[src/rtl/parity_pkg.sv]
// ---------------------------------------------------------------------------
// parity_pkg
//
// Purpose:
//   Definitions shared by the parity transmitter and the receiving checker.
//   The frame FSM encoding, the parity-mode constants and a helper that turns
//   the raw XOR reduction into the final transmitted parity bit all live here.
//   Both ends therefore agree on what "even" and "odd" mean.
//
// Contents:
//   state_t     - frame FSM states (IDLE, SHIFT, PARITY)
//   PAR_EVEN    - parity mode 0: parity bit = ^data
//   PAR_ODD     - parity mode 1: parity bit = ~^data
//   apply_mode  - converts an accumulated XOR into the parity bit for a mode
// ---------------------------------------------------------------------------
package parity_pkg;

  // Frame FSM states. The encodings are fixed so that the checker side can
  // decode the same values.
  typedef enum logic [1:0] {
    IDLE   = 2'd0,
    SHIFT  = 2'd1,
    PARITY = 2'd2
  } state_t;

  // Parity-mode selectors.
  localparam bit PAR_EVEN = 1'b0;
  localparam bit PAR_ODD  = 1'b1;

  // The accumulator always holds the plain XOR of the data bits. Odd mode
  // inverts that value, which gives the XNOR reduction, so a frame of all
  // zeros carries a 1.
  function automatic logic apply_mode(input logic acc, input bit mode);
    return (mode == PAR_ODD) ? ~acc : acc;
  endfunction

endpackage

[src/rtl/parity_gen.sv]
// ---------------------------------------------------------------------------
// parity_gen
//
// Purpose:
//   One step of the running parity calculation. It folds one data bit into
//   the accumulated parity. This block only performs the XOR. The transmitter
//   applies the odd-mode inversion when it drives the parity bit out.
//
// Ports:
//   acc       in   1  parity accumulated over the bits sent so far
//   data_bit  in   1  bit being transmitted this cycle
//   next_p    out  1  accumulated parity including data_bit
// ---------------------------------------------------------------------------
module parity_gen (
  input  logic acc,
  input  logic data_bit,
  output logic next_p
);

  assign next_p = acc ^ data_bit;

endmodule

[src/rtl/parity_tx_serial.sv]
// ---------------------------------------------------------------------------
// parity_tx_serial
//
// Purpose:
//   Serial transmitter with a valid/ready handshake. It accepts a parallel
//   word, sends it out one bit per clock with the LSB first, and then sends
//   one parity bit. A frame therefore has WIDTH+1 cycles with s_valid high.
//   The transmitter can accept a new word while the parity bit of the
//   current frame is on the line. With a continuous source, frames follow
//   each other with no gap.
//
// Parameters:
//   WIDTH  data word width in bits (>= 1)
//   ODD    parity mode: PAR_EVEN (bit = ^data) or PAR_ODD (bit = ~^data)
//
// Ports:
//   clk       in   1      rising-edge clock
//   reset     in   1      asynchronous, active-high reset
//   in_data   in   WIDTH  word to transmit, sampled on the accepting edge
//   in_valid  in   1      source has a word
//   in_ready  out  1      transmitter can take a word this cycle
//   s         out  1      serial data or parity bit (registered)
//   s_valid   out  1      s carries a bit this cycle (registered)
//   s_last    out  1      s carries the parity bit (registered)
// ---------------------------------------------------------------------------
module parity_tx_serial
  import parity_pkg::*;
#(
  parameter int WIDTH = 4,
  parameter bit ODD   = PAR_EVEN
) (
  input  logic             clk,
  input  logic             reset,
  input  logic [WIDTH-1:0] in_data,
  input  logic             in_valid,
  output logic             in_ready,
  output logic             s,
  output logic             s_valid,
  output logic             s_last
);

  // The counter must reach WIDTH, so it needs $clog2(WIDTH+1) bits.
  localparam int CNT_W = $clog2(WIDTH + 1);
  localparam logic [CNT_W-1:0] LAST_CNT = CNT_W'(WIDTH - 1);

  state_t           state;
  logic [WIDTH-1:0] shreg;
  logic [WIDTH-1:0] shreg_next;
  logic             parity;
  logic             next_p;
  logic [CNT_W-1:0] count;
  logic             accept;

  // in_ready depends only on the state. A word can be accepted in IDLE and
  // also in PARITY, which allows back-to-back frames. A source that waits
  // for in_ready before raising in_valid therefore adds no combinational
  // loop.
  assign in_ready = (state != SHIFT);
  assign accept   = in_valid & in_ready;

  // Shifting right moves the next bit into position 0. This is also correct
  // for WIDTH = 1, where no bit follows.
  assign shreg_next = shreg >> 1;

  // Running parity over the bit that is on the line this cycle.
  parity_gen u_parity_gen (
    .acc      (parity),
    .data_bit (shreg[0]),
    .next_p   (next_p)
  );

  // Frame FSM with the datapath and the registered outputs.
  // The outputs are loaded one edge early with the bit for the following
  // cycle, so s always equals shreg[0] while in SHIFT. When a word is
  // accepted, in_data[0] goes straight onto s. On the edge that leaves the
  // last data bit, the complete parity, with the mode applied, goes onto s.
  always_ff @(posedge clk or posedge reset) begin
    if (reset) begin
      state   <= IDLE;
      shreg   <= '0;
      parity  <= 1'b0;
      count   <= '0;
      s       <= 1'b0;
      s_valid <= 1'b0;
      s_last  <= 1'b0;
    end else begin
      case (state)
        IDLE: begin
          if (accept) begin
            state   <= SHIFT;
            shreg   <= in_data;
            parity  <= 1'b0;
            count   <= '0;
            s       <= in_data[0];
            s_valid <= 1'b1;
            s_last  <= 1'b0;
          end
        end

        SHIFT: begin
          shreg  <= shreg_next;
          parity <= next_p;
          count  <= count + CNT_W'(1);
          if (count == LAST_CNT) begin
            // next_p already includes the last data bit.
            state   <= PARITY;
            s       <= apply_mode(next_p, ODD);
            s_valid <= 1'b1;
            s_last  <= 1'b1;
          end else begin
            s       <= shreg_next[0];
            s_valid <= 1'b1;
            s_last  <= 1'b0;
          end
        end

        PARITY: begin
          if (accept) begin
            // Back-to-back: the next frame starts immediately after this
            // parity bit, with no idle cycle.
            state   <= SHIFT;
            shreg   <= in_data;
            parity  <= 1'b0;
            count   <= '0;
            s       <= in_data[0];
            s_valid <= 1'b1;
            s_last  <= 1'b0;
          end else begin
            state   <= IDLE;
            s       <= 1'b0;
            s_valid <= 1'b0;
            s_last  <= 1'b0;
          end
        end

        default: begin
          state   <= IDLE;
          s       <= 1'b0;
          s_valid <= 1'b0;
          s_last  <= 1'b0;
        end
      endcase
    end
  end

endmodule

[config.mk]
export PLATFORM = asap7
export DESIGN_NAME = parity_tx_serial
export DESIGN_NICKNAME = d
export VERILOG_FILES = /design/src/rtl/parity_pkg.sv /design/src/rtl/parity_gen.sv /design/src/rtl/parity_tx_serial.sv
export SDC_FILE = /design/constraint.sdc
export NUM_CORES = 1
export LEC_CHECK = 0
export ABC_AREA = 1
export BUFFER_PORTS_ARGS = -buffer_cell BUFx2_ASAP7_75t_R
export CAP_MARGIN = 20
export CORE_MARGIN = 1
export CORE_UTILIZATION = 55
export CORNER = WC
export CTS_CLUSTER_SIZE = 20
export DETAILED_ROUTE_END_ITERATION = 12
export PLACE_DENSITY = 0.86
export SYNTH_ARGS = -nofsm -noshare
export SYNTH_HDL_FRONTEND = slang
export SYNTH_SLANG_ARGS = --single-unit
[constraint.sdc]
# times in ps, capacitances in fF
create_clock -name clk -period 410 [get_ports clk]
set_input_delay 20.5 -clock clk [delete_from_list [all_inputs] [get_ports clk]]
set_output_delay 20.5 -clock clk [all_outputs]
set_load 2 [all_outputs]
Yosys cells after proc, flatten, opt, wreduce, memory -nomap -nowiden
Index checks and enable logic that the tools add are counted.
Widths: inputs -> output; s select.
{"block": "totals", "elab_cells": 41, "reg_bits": 13, "output_inout_bits": 4}
{"block": "classes", "bitwise": 2, "eq_ne": 7, "n_addsub": 1, "mux": 19, "reduce_logical": 5}
{"operator": "$mux 1", "n": 8}
{"operator": "$pmux 4 s2", "n": 1}
{"operator": "$pmux 1 s3", "n": 2}
{"operator": "$pmux 2 s3", "n": 1}
{"operator": "$pmux 3 s2", "n": 1}
{"operator": "$mux 2", "n": 2}
{"operator": "$mux 4", "n": 1}
{"operator": "$ne 2x1->1 const B", "n": 2}
{"operator": "$ne 2x2->1 const B", "n": 2}
{"operator": "$pmux 1 s2", "n": 2}
{"operator": "$reduce_and 2->1", "n": 2}
{"operator": "$add 3x1->3 const B", "n": 1}
{"operator": "$eq 3x2->1 const B", "n": 1}
{"operator": "$mux 3", "n": 1}
{"operator": "$eq 2x1->1 const B", "n": 1}
{"operator": "$eq 2x2->1 const B", "n": 1}
{"operator": "$logic_not 2->1", "n": 1}
{"operator": "$reduce_bool 2->1", "n": 1}
{"operator": "$reduce_or 2->1", "n": 1}
{"operator": "$and 1x1->1", "n": 1}
{"operator": "$xor 1x1->1", "n": 1}

Logic depth before layout (Yosys ltp)
Gate-level depths: netlist (run 1).
{"block": "logic_depth", "word_depth": 4, "mapped_depth": 5, "mapped_depth_nobuf": 5}

Hierarchy
Synthesis (run 1) repeated with hierarchy kept, for this count alone.
{"block": "unflattened", "cells_unflattened": 65, "area_unflattened_um2": 9.944}
{"mod": "parity_tx_serial", "area_per_inst_um2": 9.769, "n_inst": 1, "cells_each": 64, "seq_area_each_um2": 4.928}
{"mod": "parity_gen", "area_per_inst_um2": 0.175, "n_inst": 1, "cells_each": 1, "seq_area_each_um2": 0.000}

Worst setup path before layout (run 1)
OpenSTA, ideal clock, no wires.
{"block": "synth_path", "path_kind": "register to register", "start": "register state[0]", "end": "register count[2]", "t_arrival_ps": 273.6, "path_stages_with_launch": 6, "path_slack_ps": 97.3, "required_time_ps": 370.9, "path_cell_list": "DFFASRHQNx1 > INVx3 > NAND2x2 > NAND2x2 > OA21x2 > OAI21x1"}
{"block": "synth_via", "elab_chain_len": 4, "elab_cells_between_ends": 10}
{"element": "start: declaration", "line": "parity_tx_serial.sv:46", "text": "state_t state;"}
{"element": "start signal: assignment", "line": "parity_tx_serial.sv:79", "text": "state <= IDLE;"}
{"element": "start signal: assignment", "line": "parity_tx_serial.sv:90", "text": "state <= SHIFT;"}
{"element": "start signal: assignment", "line": "parity_tx_serial.sv:106", "text": "state <= PARITY;"}
{"element": "$ne 2x1->1", "line": "parity_tx_serial.sv:58", "text": "assign in_ready = (state != SHIFT);"}
{"element": "named net in_ready", "line": "parity_tx_serial.sv:36", "text": "output logic in_ready,"}
{"element": "$and 1x1->1", "line": "parity_tx_serial.sv:59", "text": "assign accept = in_valid & in_ready;"}
{"element": "$ne 2x1->1 (no source line)"}
{"element": "$reduce_and 2->1 (no source line)"}
{"element": "end signal: assignment", "line": "parity_tx_serial.sv:103", "text": "count <= count + CNT_W'(1);"}
{"element": "end: declaration", "line": "parity_tx_serial.sv:51", "text": "logic [CNT_W-1:0] count;"}
The timed path passes the listed nets, and every way through them passes these cells.
A chain may end at the register's enable or synchronous reset.

Final worst setup path (run 1)
{"block": "layout_path", "start": "register state[1]", "end": "output port in_ready"}
{"block": "layout_via", "elab_chain_len": 1}
{"element": "$ne 2x1->1", "line": "parity_tx_serial.sv:58"}
{"element": "end: declaration", "line": "parity_tx_serial.sv:36"}
Every way passes these cells.

==> run summary, run 1 <==
Outcome: completed
Total Wirelength: 145 um
Final hold vios: 0
Crit-path max cell delay: 136 ps
Design Power: 0.1451 mW
Avg Vias per Cell: 5.097
Crit-path max FO: 7
Fin crit share: 0.8056
Gr usage total: 0.05582
Most frequent cells after synthesis: DFFASRHQNx1, INVx1, NOR2x1, OAI21x1, AO21x1
Initial drt markers: 0
Critical path arrival: 310 ps
Largest family of logic cells by synthesized area: compound AO/OA/AOI/OAI gates
Post-DRT Antenna Nets: 0
Most area-consuming cells after synthesis: DFFASRHQNx1, OAI21x1, INVx1, NOR2x1, AO21x1
Internal power: 0.08384 mW
Worst Setup Start Kind: flop
Switch share: 0.4215
Global-route wire length before repair: 255 um
GPL Wtd Cong: 0.4603
Clock Root Buffer: BUFx2
Hold WS: 8.091 ps
Area share of the leading cell type in the synthesized netlist: 0.5052
GRT overflow: 0
Max-Slew Margin vs Limit: 0.4706
CP max stage cell: DFFASRHQNx1
Fmax: 3028 MHz
Post-placement cell area: 11.77 sq um
Die Ht: 6.211 um
Final Setup Violations: 0
Buffers on Ports: 10
Gate power share: 0.489
Post-synth top area cell: DFFASRHQNx1
Post-synthesis sequential area ratio: 0.5052
Residual DRC count: 0
Drt wl/cell: 1.169 um
CTS tree: built
Avg Synthesized Cell Area: 0.1501 sq um
Worst min path class: input port to flop
Largest net degree at the start of global routing: 14
Nets: 102
Chip width: 6.211 um
Yosys cell types: 20
Post-Synthesis Cells: 65
Critical Path End Type: output pin
Clock skew: 4.150 ps
DRT Pass-1 Iters: 1
Post-synthesis compound-gate area fraction: 0.2093
Fraction of layout instances using a drive strength above 1: 0.3085
Max-cap violations: 0
Layout overhead on the synthesized area: 26.61%
N_diodes: 0
Async set or reset register ratio after synthesis: 1.000
CP Class: flop to output pin
Post-route setup TNS: 0 ps
CTS Buf Count: 3
Pwr/cell area: 11750 nW/um^2
Vias: 632
Core ar.: 16.84 sq um
CTS Buffer Depth: 2
Synth Cell Area: 9.754 sq um
Leak Pwr: 101.4 nW
Simple-gate share of the synthesized area: 0.1749
HPWL after DPL: 116.9 um
Post-synthesis adder-cell area fraction: 0
Seq pwr share: 0.396
Seq cells post-synth: 13
Die ar.: 38.58 sq um
WP data required: 390 ps
Vias in the first global route: 602
Starting density of the core: 0.5792
I/O pin cnt: 11
Clk pin slew, worst setup/hold paths: 35 ps
Finished Cell Area: 12.35 sq um
CTS Sinks: 13
CTS resizes: 0
Ys flop type: DFFASRHQNx1
XOR/XNOR share of the synthesized area: 0.01644
Clk pwr share: 0.115
Clk Latency, worst-skew pair: 60 ps
Actual slew at the worst max-slew pin: 169.4 ps
RSZ-0062 raised after global routing: false
Sw power: 0.06115 mW
VDD IR-drop max: 3.668 mV
Fin crit period: 330.3 ps
Max Slew Vio Count: 0
Sequence of cells on the critical path: NAND2x2 -> BUFx2
Rows: 15
CTS H-tree depth: 1
Synth Warn #: 1
==> logic make-up after synthesis <==
kind of cell / after synthesis
compound gates: 18
buf+inv: 17
simple gates: 15
flops: 13
xor+xnor: 1
other cells: 1
==> power groups by stage <==
stage / clock, mW / combinational (mW) / sequential, mW
global placement: 0 / 0.0698 / 0.0579
floorplan: 0 / 0.0625 / 0.0558
global route: 0.0179 / 0.0745 / 0.0584
detailed placement: 0 / 0.0705 / 0.0585
finish: 0.0167 / 0.0709 / 0.0575
CTS: 0.0170 / 0.0713 / 0.0576
==> registers in the layout (all words and copies together) (netlist names) <==
register	cells
parity	1
s_last	1
count	3
state	2
shreg	4
s_valid	1
s	1
==> what timing repair did <==
| item | CTS | global route |
|---|---|---|
| setup buffers | 0 | 0 |
| hold buffers | 4 | 0 |
| endpoints found under the hold margin | 16 | 0 |
==> stage by stage <==
step           utilization  cells  setup WS (ps)
6_report            0.7333    124          79.70
5_1_grt             0.7333    124          68.13
4_1_cts             0.7333    124          77.24
3_5_place_dp        0.6987    116          81.49
3_3_place_gp        0.6987    116          89.87
2_1_floorplan            -     77          97.27
==> layer usage <==
metal  up-vias  wire [um]  GRT usage
M7           -          0          0
M3          34         73     0.1071
M1         246          -          -
M6           0          0          0
M2         342         50     0.1124
M5           0          5    0.02641
M4          10         14    0.02927
==> worst max-delay path: cells and delay by family (launching register included) <==
family,cells,cell delay (ps)
buffers and inverters,1,49
flip-flops,1,136
AND/OR/NAND/NOR,1,64
==> worst paths after layout <==
check                      slack (ps)       start       end  cells past startpoint
setup / recovery                   80    state[1]  in_ready                      2
hold / removal                      8  in_data[1]  shreg[1]                      4
setup reg to reg                   80    state[0]  count[2]                      5
hold reg to reg                    83      s_last    s_last                      1
max in group asynchronous         348       reset   s_valid                      3
min in group asynchronous          22       reset  count[1]                      3
==> area by class of cell <==
class	count	area, sq um
fillers	88	4.491
flip-flops and latches	13	4.928
well taps	30	0.8748
inverters	16	0.7582
tie cells	13	0.5686
repair buffers	14	1.021
multi-input cells	34	3.907
clock buffers	4	0.2916
==> cell usage in the layout (no fill, tap or decap), drive strengths merged <==
cell type,n
AO21,5
AO22,2
AOI21,1
AOI22,1
BUF,18
DFFASRHQN,13
INV,16
NAND2,5
NAND3,2
NOR2,7
NOR3,1
OA21,2
OAI21,6
OAI22,1
TIEHI,13
XOR2,1
No activity file was read; power rests on OpenSTA's default activity.
==> run 2, diff against run 1 <==
- CORE_UTILIZATION: 55 -> 49
- PLACE_DENSITY: 0.86 -> 0.82
- clock period: 410 -> 270 ps (I/O delays scaled with it)
==> run 2 against run 1 <==
Compared with the run above:
- the flow now finishes with violations (negative setup slack)
- first-iteration DRC count is 5 higher
- hold slack got worse by 3.1 ps
- final area grew 13%
- total power up 83%
- combinational power grew 120%
- register-to-register slack worse by 120 ps
- critical path type is now flop to flop
==> run summary, run 2 (same netlist as run 1, synthesis figures left out) <==
Outcome: finished with violations (was completed)
Failing checks: negative setup slack
Fmax: 3271 MHz
Place WS: -19.32 ps (was 81.49 ps)
Worst Setup Start Kind: flop (unchanged)
Vias: 691 (was 632)
I/O pin cnt: 11 (unchanged)
Pwr/cell area: 18990 nW/um^2 (was 11750 nW/um^2)
Clk pin slew, worst setup/hold paths: 34 ps (was 35 ps)
Largest registers: shreg x4, count x3, state x2 (unchanged)
CTS Sinks: 13 (unchanged)
CTS H-tree depth: 1 (unchanged)
Layout overhead on the synthesized area: 43.35% (was 26.61%)
Drt wl/cell: 1.224 um (was 1.169 um)
Post-DRT Antenna Nets: 0 (unchanged)
Buffers on Ports: 10 (unchanged)
Setup WS post-layout: -35.75 ps (was 79.70 ps)
Multi-input gate area in the final layout: 3.907 sq um (unchanged)
Clock skew: 4.190 ps (was 4.150 ps)
Max-Slew Margin vs Limit: 0.4780 (was 0.4706)
GPL Wtd Cong: 0.4591 (was 0.4603)
Core ar.: 19.13 sq um (was 16.84 sq um)
GRT overflow: 0 (unchanged)
Fin crit period: 305.7 ps
Residual DRC count: 0 (unchanged)
Final Setup Violations: 13 (was 0)
Register area: 4.928 sq um (unchanged)
Fin crit share: 1.132
Leak Pwr: 130.5 nW (was 101.4 nW)
Hold WS: 4.942 ps (was 8.091 ps)
HPWL after DPL: 133.4 um (was 116.9 um)
Total Wirelength: 175 um (was 145 um)
Die ar.: 41.74 sq um (was 38.58 sq um)
Most common cell after layout, fill and taps aside: BUFx2 (unchanged)
Gr usage total: 0.06086 (was 0.05582)
Actual slew at the worst max-slew pin: 167.1 ps (was 169.4 ps)
Largest net degree at the start of global routing: 14 (unchanged)
Non-Filler Instances: 143 (was 124)
RSZ-0062 raised after global routing: true (was false)
Clk Latency, worst-skew pair: 60 ps (about the same)
Max Slew Vio Count: 0 (unchanged)
Max-cap violations: 0 (unchanged)
Max reg flops: 4 (unchanged)
Starting density of the core: 0.5099 (was 0.5792)
WP data required: 299 ps (was 390 ps)
Post-route setup TNS: -312.0 ps (was 0 ps)
Avg Vias per Cell: 4.832 (was 5.097)
Initial drt markers: 5 (was 0)
Global-route wire length before repair: 304 um (was 255 um)
Chip width: 6.461 um (was 6.211 um)
Crit-path max FO: 6 (was 7)
Final Core Density: 0.7309 (was 0.7333)
DRT Pass-1 Iters: 3 (was 1)
Vias in the first global route: 709 (was 602)
Placed Cells: 129 (was 116)
CTS Buffer Depth: 2 (unchanged)
CTS Buf Count: 3 (unchanged)
Largest reg by FF count: shreg (unchanged)
Clock Root Buffer: BUFx2 (unchanged)
Die Ht: 6.461 um (was 6.211 um)
Critical path arrival: 335 ps (was 310 ps)
Final hold vios: 0 (unchanged)
Most frequent cells in the layout: BUFx2, DFFASRHQNx1, TIEHIx1 (was BUFx2, INVx1, DFFASRHQNx1, TIEHIx1)
CP Class: flop to flop (was flop to output pin)
VDD IR-drop max: 7.788 mV (was 3.668 mV)
Rows: 16 (was 15)
CTS tree: built (unchanged)
Worst min path class: input port to flop (unchanged)
Fillers: 93 (was 88)
Critical Path End Type: flop (was output pin)
Nets: 119 (was 102)
Fraction of layout instances using a drive strength above 1: 0.4324 (was 0.3085)
N_diodes: 0 (unchanged)
## run 2: final cells by class
class,count,area share
Clock buffer,4,0.02086
Inverter,16,0.05735
Multi-Input combinational cell,34,0.2795
Sequential cell,13,0.3525
Tap cell,32,0.06674
Tie cell,13,0.04067
Timing Repair Buffer,31,0.1825
## run 2: where the power goes
part           total, mW  switching (mW)  internal [mW]  leakage (nW)
logic              0.159          0.0779         0.0806          97.2
clock network     0.0252          0.0135         0.0117          3.77
registers         0.0818          0.0131         0.0686          29.6
## run 2: per-layer routing
layer	wire (um)	vias up	GRT usage
M1	-	280	-
M2	65	370	0.1186
M3	89	30	0.1263
M4	12	11	0.02600
M5	8	0	0.02766
M6	0	0	0
M7	0	-	0
## run 2: final timing paths
| path | start | endpoint | slack [ps] | cells after the start |
|---|---|---|---|---|
| setup / recovery | state[0] | count[2] | -36 | 6 |
| hold / removal | in_data[2] | shreg[2] | 5 | 4 |
| setup reg to reg | state[0] | count[2] | -36 | 6 |
| hold reg to reg | s_last | s_last | 82 | 1 |
| max in group asynchronous | reset | s_valid | 217 | 3 |
| min in group asynchronous | reset | s | 14 | 3 |
## run 2: timing repair
item,in CTS,in global routing
resized for setup,6,5
hold buffers,5,0
setup endpoints to repair,12,14
pin swaps,6,2
setup buffers,6,0
hold endpoints to repair,17,0
## run 2: worst max-delay path, stage by stage (launching register included)
cell and delay (ps):
DFFASRHQNx1 110, INVx3 23, NAND2x2 30, BUFx6f 32, NAND2x2 20, OA21x2 39
OAI21x1 19
## run 2: per-stage QoR
stage,total power [mW],cell area (sq um)
final,0.2655,13.98
after floorplan,0.1803,10.28
after global placement,0.2158,12.70
after CTS,0.2607,13.88
after detailed placement,0.2183,12.70
after global routing,0.2767,13.98
==> run 3, diff against run 2 <==
- ABC_AREA: 1 -> 0
==> run 3 against run 2 <==
Compared with the run above:
- the flow still finishes with violations (negative setup slack)
- final cell count is 4.9% higher
- synthesized cell count rose by 9.2%
- combinational power rose by 6%
- global-route usage rose by 0.34 points
- critical path type unchanged
==> run summary, run 3 <==
Outcome: finished with violations (unchanged)
Failing checks: negative setup slack (unchanged)
WP data required: 303 ps (was 299 ps)
Finished Cell Area: 14.38 sq um (was 13.98 sq um)
Seq cells post-synth: 13 (unchanged)
M4 wire len: 23 um (was 12 um)
GRT overflow: 0 (unchanged)
Sequence of cells on the critical path: INVx2 -> BUFx3 -> AND3x1 -> OR2x2 -> AO21x2 (was INVx3 -> NAND2x2 -> BUFx6f -> NAND2x2 -> OA21x2 -> OAI21x1)
Hold Crit Depth: 3 (was 4)
Post-synth top area cell: DFFASRHQNx1 (unchanged)
Final Setup Violations: 10 (was 13)
Largest registers: shreg x4, count x3, state x2 (unchanged)
Setup WS post-layout: -38.81 ps (was -35.75 ps)
CTS H-tree depth: 1 (unchanged)
Async set or reset register ratio after synthesis: 1.000 (unchanged)
Post-route setup TNS: -254.6 ps (was -312.0 ps)
Initial drt markers: 6 (was 5)
Gr usage total: 0.06426 (was 0.06086)
CP max stage cell: DFFASRHQNx1 (unchanged)
Design Power: 0.2792 mW (was 0.2655 mW)
WL M3: 108 um (was 89 um)
Synth Warn #: 1 (unchanged)
I/O pin cnt: 11 (unchanged)
Non-Filler Instances: 150 (was 143)
Clk pin slew, worst setup/hold paths: 36 ps (was 34 ps)
Worst min path class: input port to flop (unchanged)
Post-synthesis sequential area ratio: 0.4963 (was 0.5052)
Ys flop type: DFFASRHQNx1 (unchanged)
HPWL after DPL: 134.9 um (was 133.4 um)
Fmax: 3238 MHz (was 3271 MHz)
Fin crit period: 308.8 ps (was 305.7 ps)
Final Core Density: 0.7515 (was 0.7309)
WL M2: 66 um (was 65 um)
Drt wl/cell: 1.367 um (was 1.224 um)
Clk Latency, worst-skew pair: 61 ps (was 60 ps)
Layout overhead on the synthesized area: 44.79% (was 43.35%)
Avg Synthesized Cell Area: 0.1398 sq um (was 0.1501 sq um)
Fin crit share: 1.144 (was 1.132)
Hold WS: 9.826 ps (was 4.942 ps)
Crit-path max FO: 4 (was 6)
Place WS: -21.43 ps (was -19.32 ps)
Die Ht: 6.501 um (was 6.461 um)
Final hold vios: 0 (unchanged)
Chip width: 6.501 um (was 6.461 um)
VDD IR-drop max: 6.156 mV (was 7.788 mV)
Cell depth of the worst flop-to-flop path: 5 (was 6)
Max-Slew Margin vs Limit: 0.4542 (was 0.4780)
Max reg flops: 4 (unchanged)
Crit-path max cell delay: 122 ps (was 110 ps)
R2r setup slk: -39 ps (was -36 ps)
Area share of the leading cell type in the synthesized netlist: 0.4963 (was 0.5052)
Critical path arrival: 342 ps (was 335 ps)
Max Slew Vio Count: 0 (unchanged)
Most frequent cells in the layout: BUFx2, INVx1, DFFASRHQNx1, TIEHIx1, AO21x1 (was BUFx2, DFFASRHQNx1, TIEHIx1)
RSZ-0062 raised after global routing: true (unchanged)
Post-placement cell area: 12.74 sq um (was 12.70 sq um)
Clock Root Buffer: BUFx2 (unchanged)
Pwr/cell area: 19420 nW/um^2 (was 18990 nW/um^2)
Post-DRT Antenna Nets: 0 (unchanged)
Die ar.: 42.26 sq um (was 41.74 sq um)
Synth Cell Area: 9.929 sq um (was 9.754 sq um)
Largest net degree at the start of global routing: 14 (unchanged)
CTS Buffer Depth: 2 (unchanged)
CP Class: flop to flop (unchanged)
Fillers: 93 (unchanged)
Leak Pwr: 138.9 nW (was 130.5 nW)
Max-cap violations: 0 (unchanged)
Global-route wire length before repair: 339 um (was 304 um)
Core ar.: 19.13 sq um (unchanged)
Worst Setup Start Kind: flop (unchanged)
Clock skew: 4.416 ps (was 4.190 ps)
Actual slew at the worst max-slew pin: 174.7 ps (was 167.1 ps)
GPL Wtd Cong: 0.5020 (was 0.4591)
Rows: 16 (unchanged)
Most common cell after layout, fill and taps aside: BUFx2 (unchanged)
Buffers on Ports: 10 (unchanged)
Most frequent cells after synthesis: DFFASRHQNx1, INVx1, AO21x1 (was DFFASRHQNx1, INVx1, NOR2x1, OAI21x1, AO21x1)
Total Wirelength: 205 um (was 175 um)
Most area-consuming cells after synthesis: DFFASRHQNx1, AO21x1, AO32x1, INVx1, AND3x1 (was DFFASRHQNx1, OAI21x1, INVx1, NOR2x1, AO21x1)
Yosys cell types: 22 (was 20)
Nets: 126 (was 119)
Post-Synthesis Cells: 71 (was 65)
Residual DRC count: 0 (unchanged)
Starting density of the core: 0.5191 (was 0.5099)
Vias in the first global route: 792 (was 709)
CTS Sinks: 13 (unchanged)
Avg Vias per Cell: 5.553 (was 4.832)
DRT Pass-1 Iters: 2 (was 3)
N_diodes: 0 (unchanged)
Fraction of layout instances using a drive strength above 1: 0.4068 (was 0.4324)
CTS Buf Count: 3 (unchanged)
Critical Path End Type: flop (unchanged)
CTS tree: built (unchanged)
Vias: 833 (was 691)
Placed Cells: 134 (was 129)
Largest reg by FF count: shreg (unchanged)
run 3: kinds of logic after synthesis:
group	Yosys count	share of synthesized area
AO/OA/AOI/OAI	20	0.2085
AND/OR/NAND/NOR	18	0.1674
buffers and inverters	18	0.1057
flip-flops	13	0.4963
XOR/XNOR	1	0.01762
other	1	0.004405
run 3: worst paths after layout:
path / from / end
hold reg to reg: shreg[3] / shreg[3]
setup / recovery: state[0] / count[1]
setup reg to reg: state[0] / count[1]
max in group asynchronous: reset / shreg[2]
hold / removal: in_data[1] / shreg[1]
min in group asynchronous: reset / s_valid
run 3: layer usage:
layer | global-route usage | share of wire
M2 | 0.1187 | 0.32
M3 | 0.1398 | 0.53
M4 | 0.02300 | 0.11
M5 | 0.03176 | 0.029
M6 | 0 | 0
M7 | 0 | 0
run 3: final cells by class:
class                           count  area [sq um]  area share
Sequential cell                    13         4.928      0.3428
Multi-Input combinational cell     39         4.024      0.2799
Timing Repair Buffer               34         2.901      0.2018
Tap cell                           32        0.9331     0.06491
Inverter                           15        0.7290     0.05071
Tie cell                           13        0.5686     0.03955
Clock buffer                        4        0.2916     0.02028
run 3: critical path, delay by kind of cell (launching register included):
family                 cells  cell delay, ps
AOI/OAI and AO/OA          1              28
buffers and inverters      2              56
and+or+nand+nor            2              74
DFF                        1             122
run 3: repair_timing:
action,CTS,global route
gates resized for setup,8,6
setup buffers,4,6
pin swaps,5,5
endpoints found under the setup margin,8,14
hold buffers,3,0
hold endpoints to repair,15,0
run 3: where the power goes:
part | internal [mW] | switching, mW | total, mW
Combinational | 0.0958 | 0.0734 | 0.169
Sequential | 0.0688 | 0.0154 | 0.0842
Clock | 0.0117 | 0.0139 | 0.0256
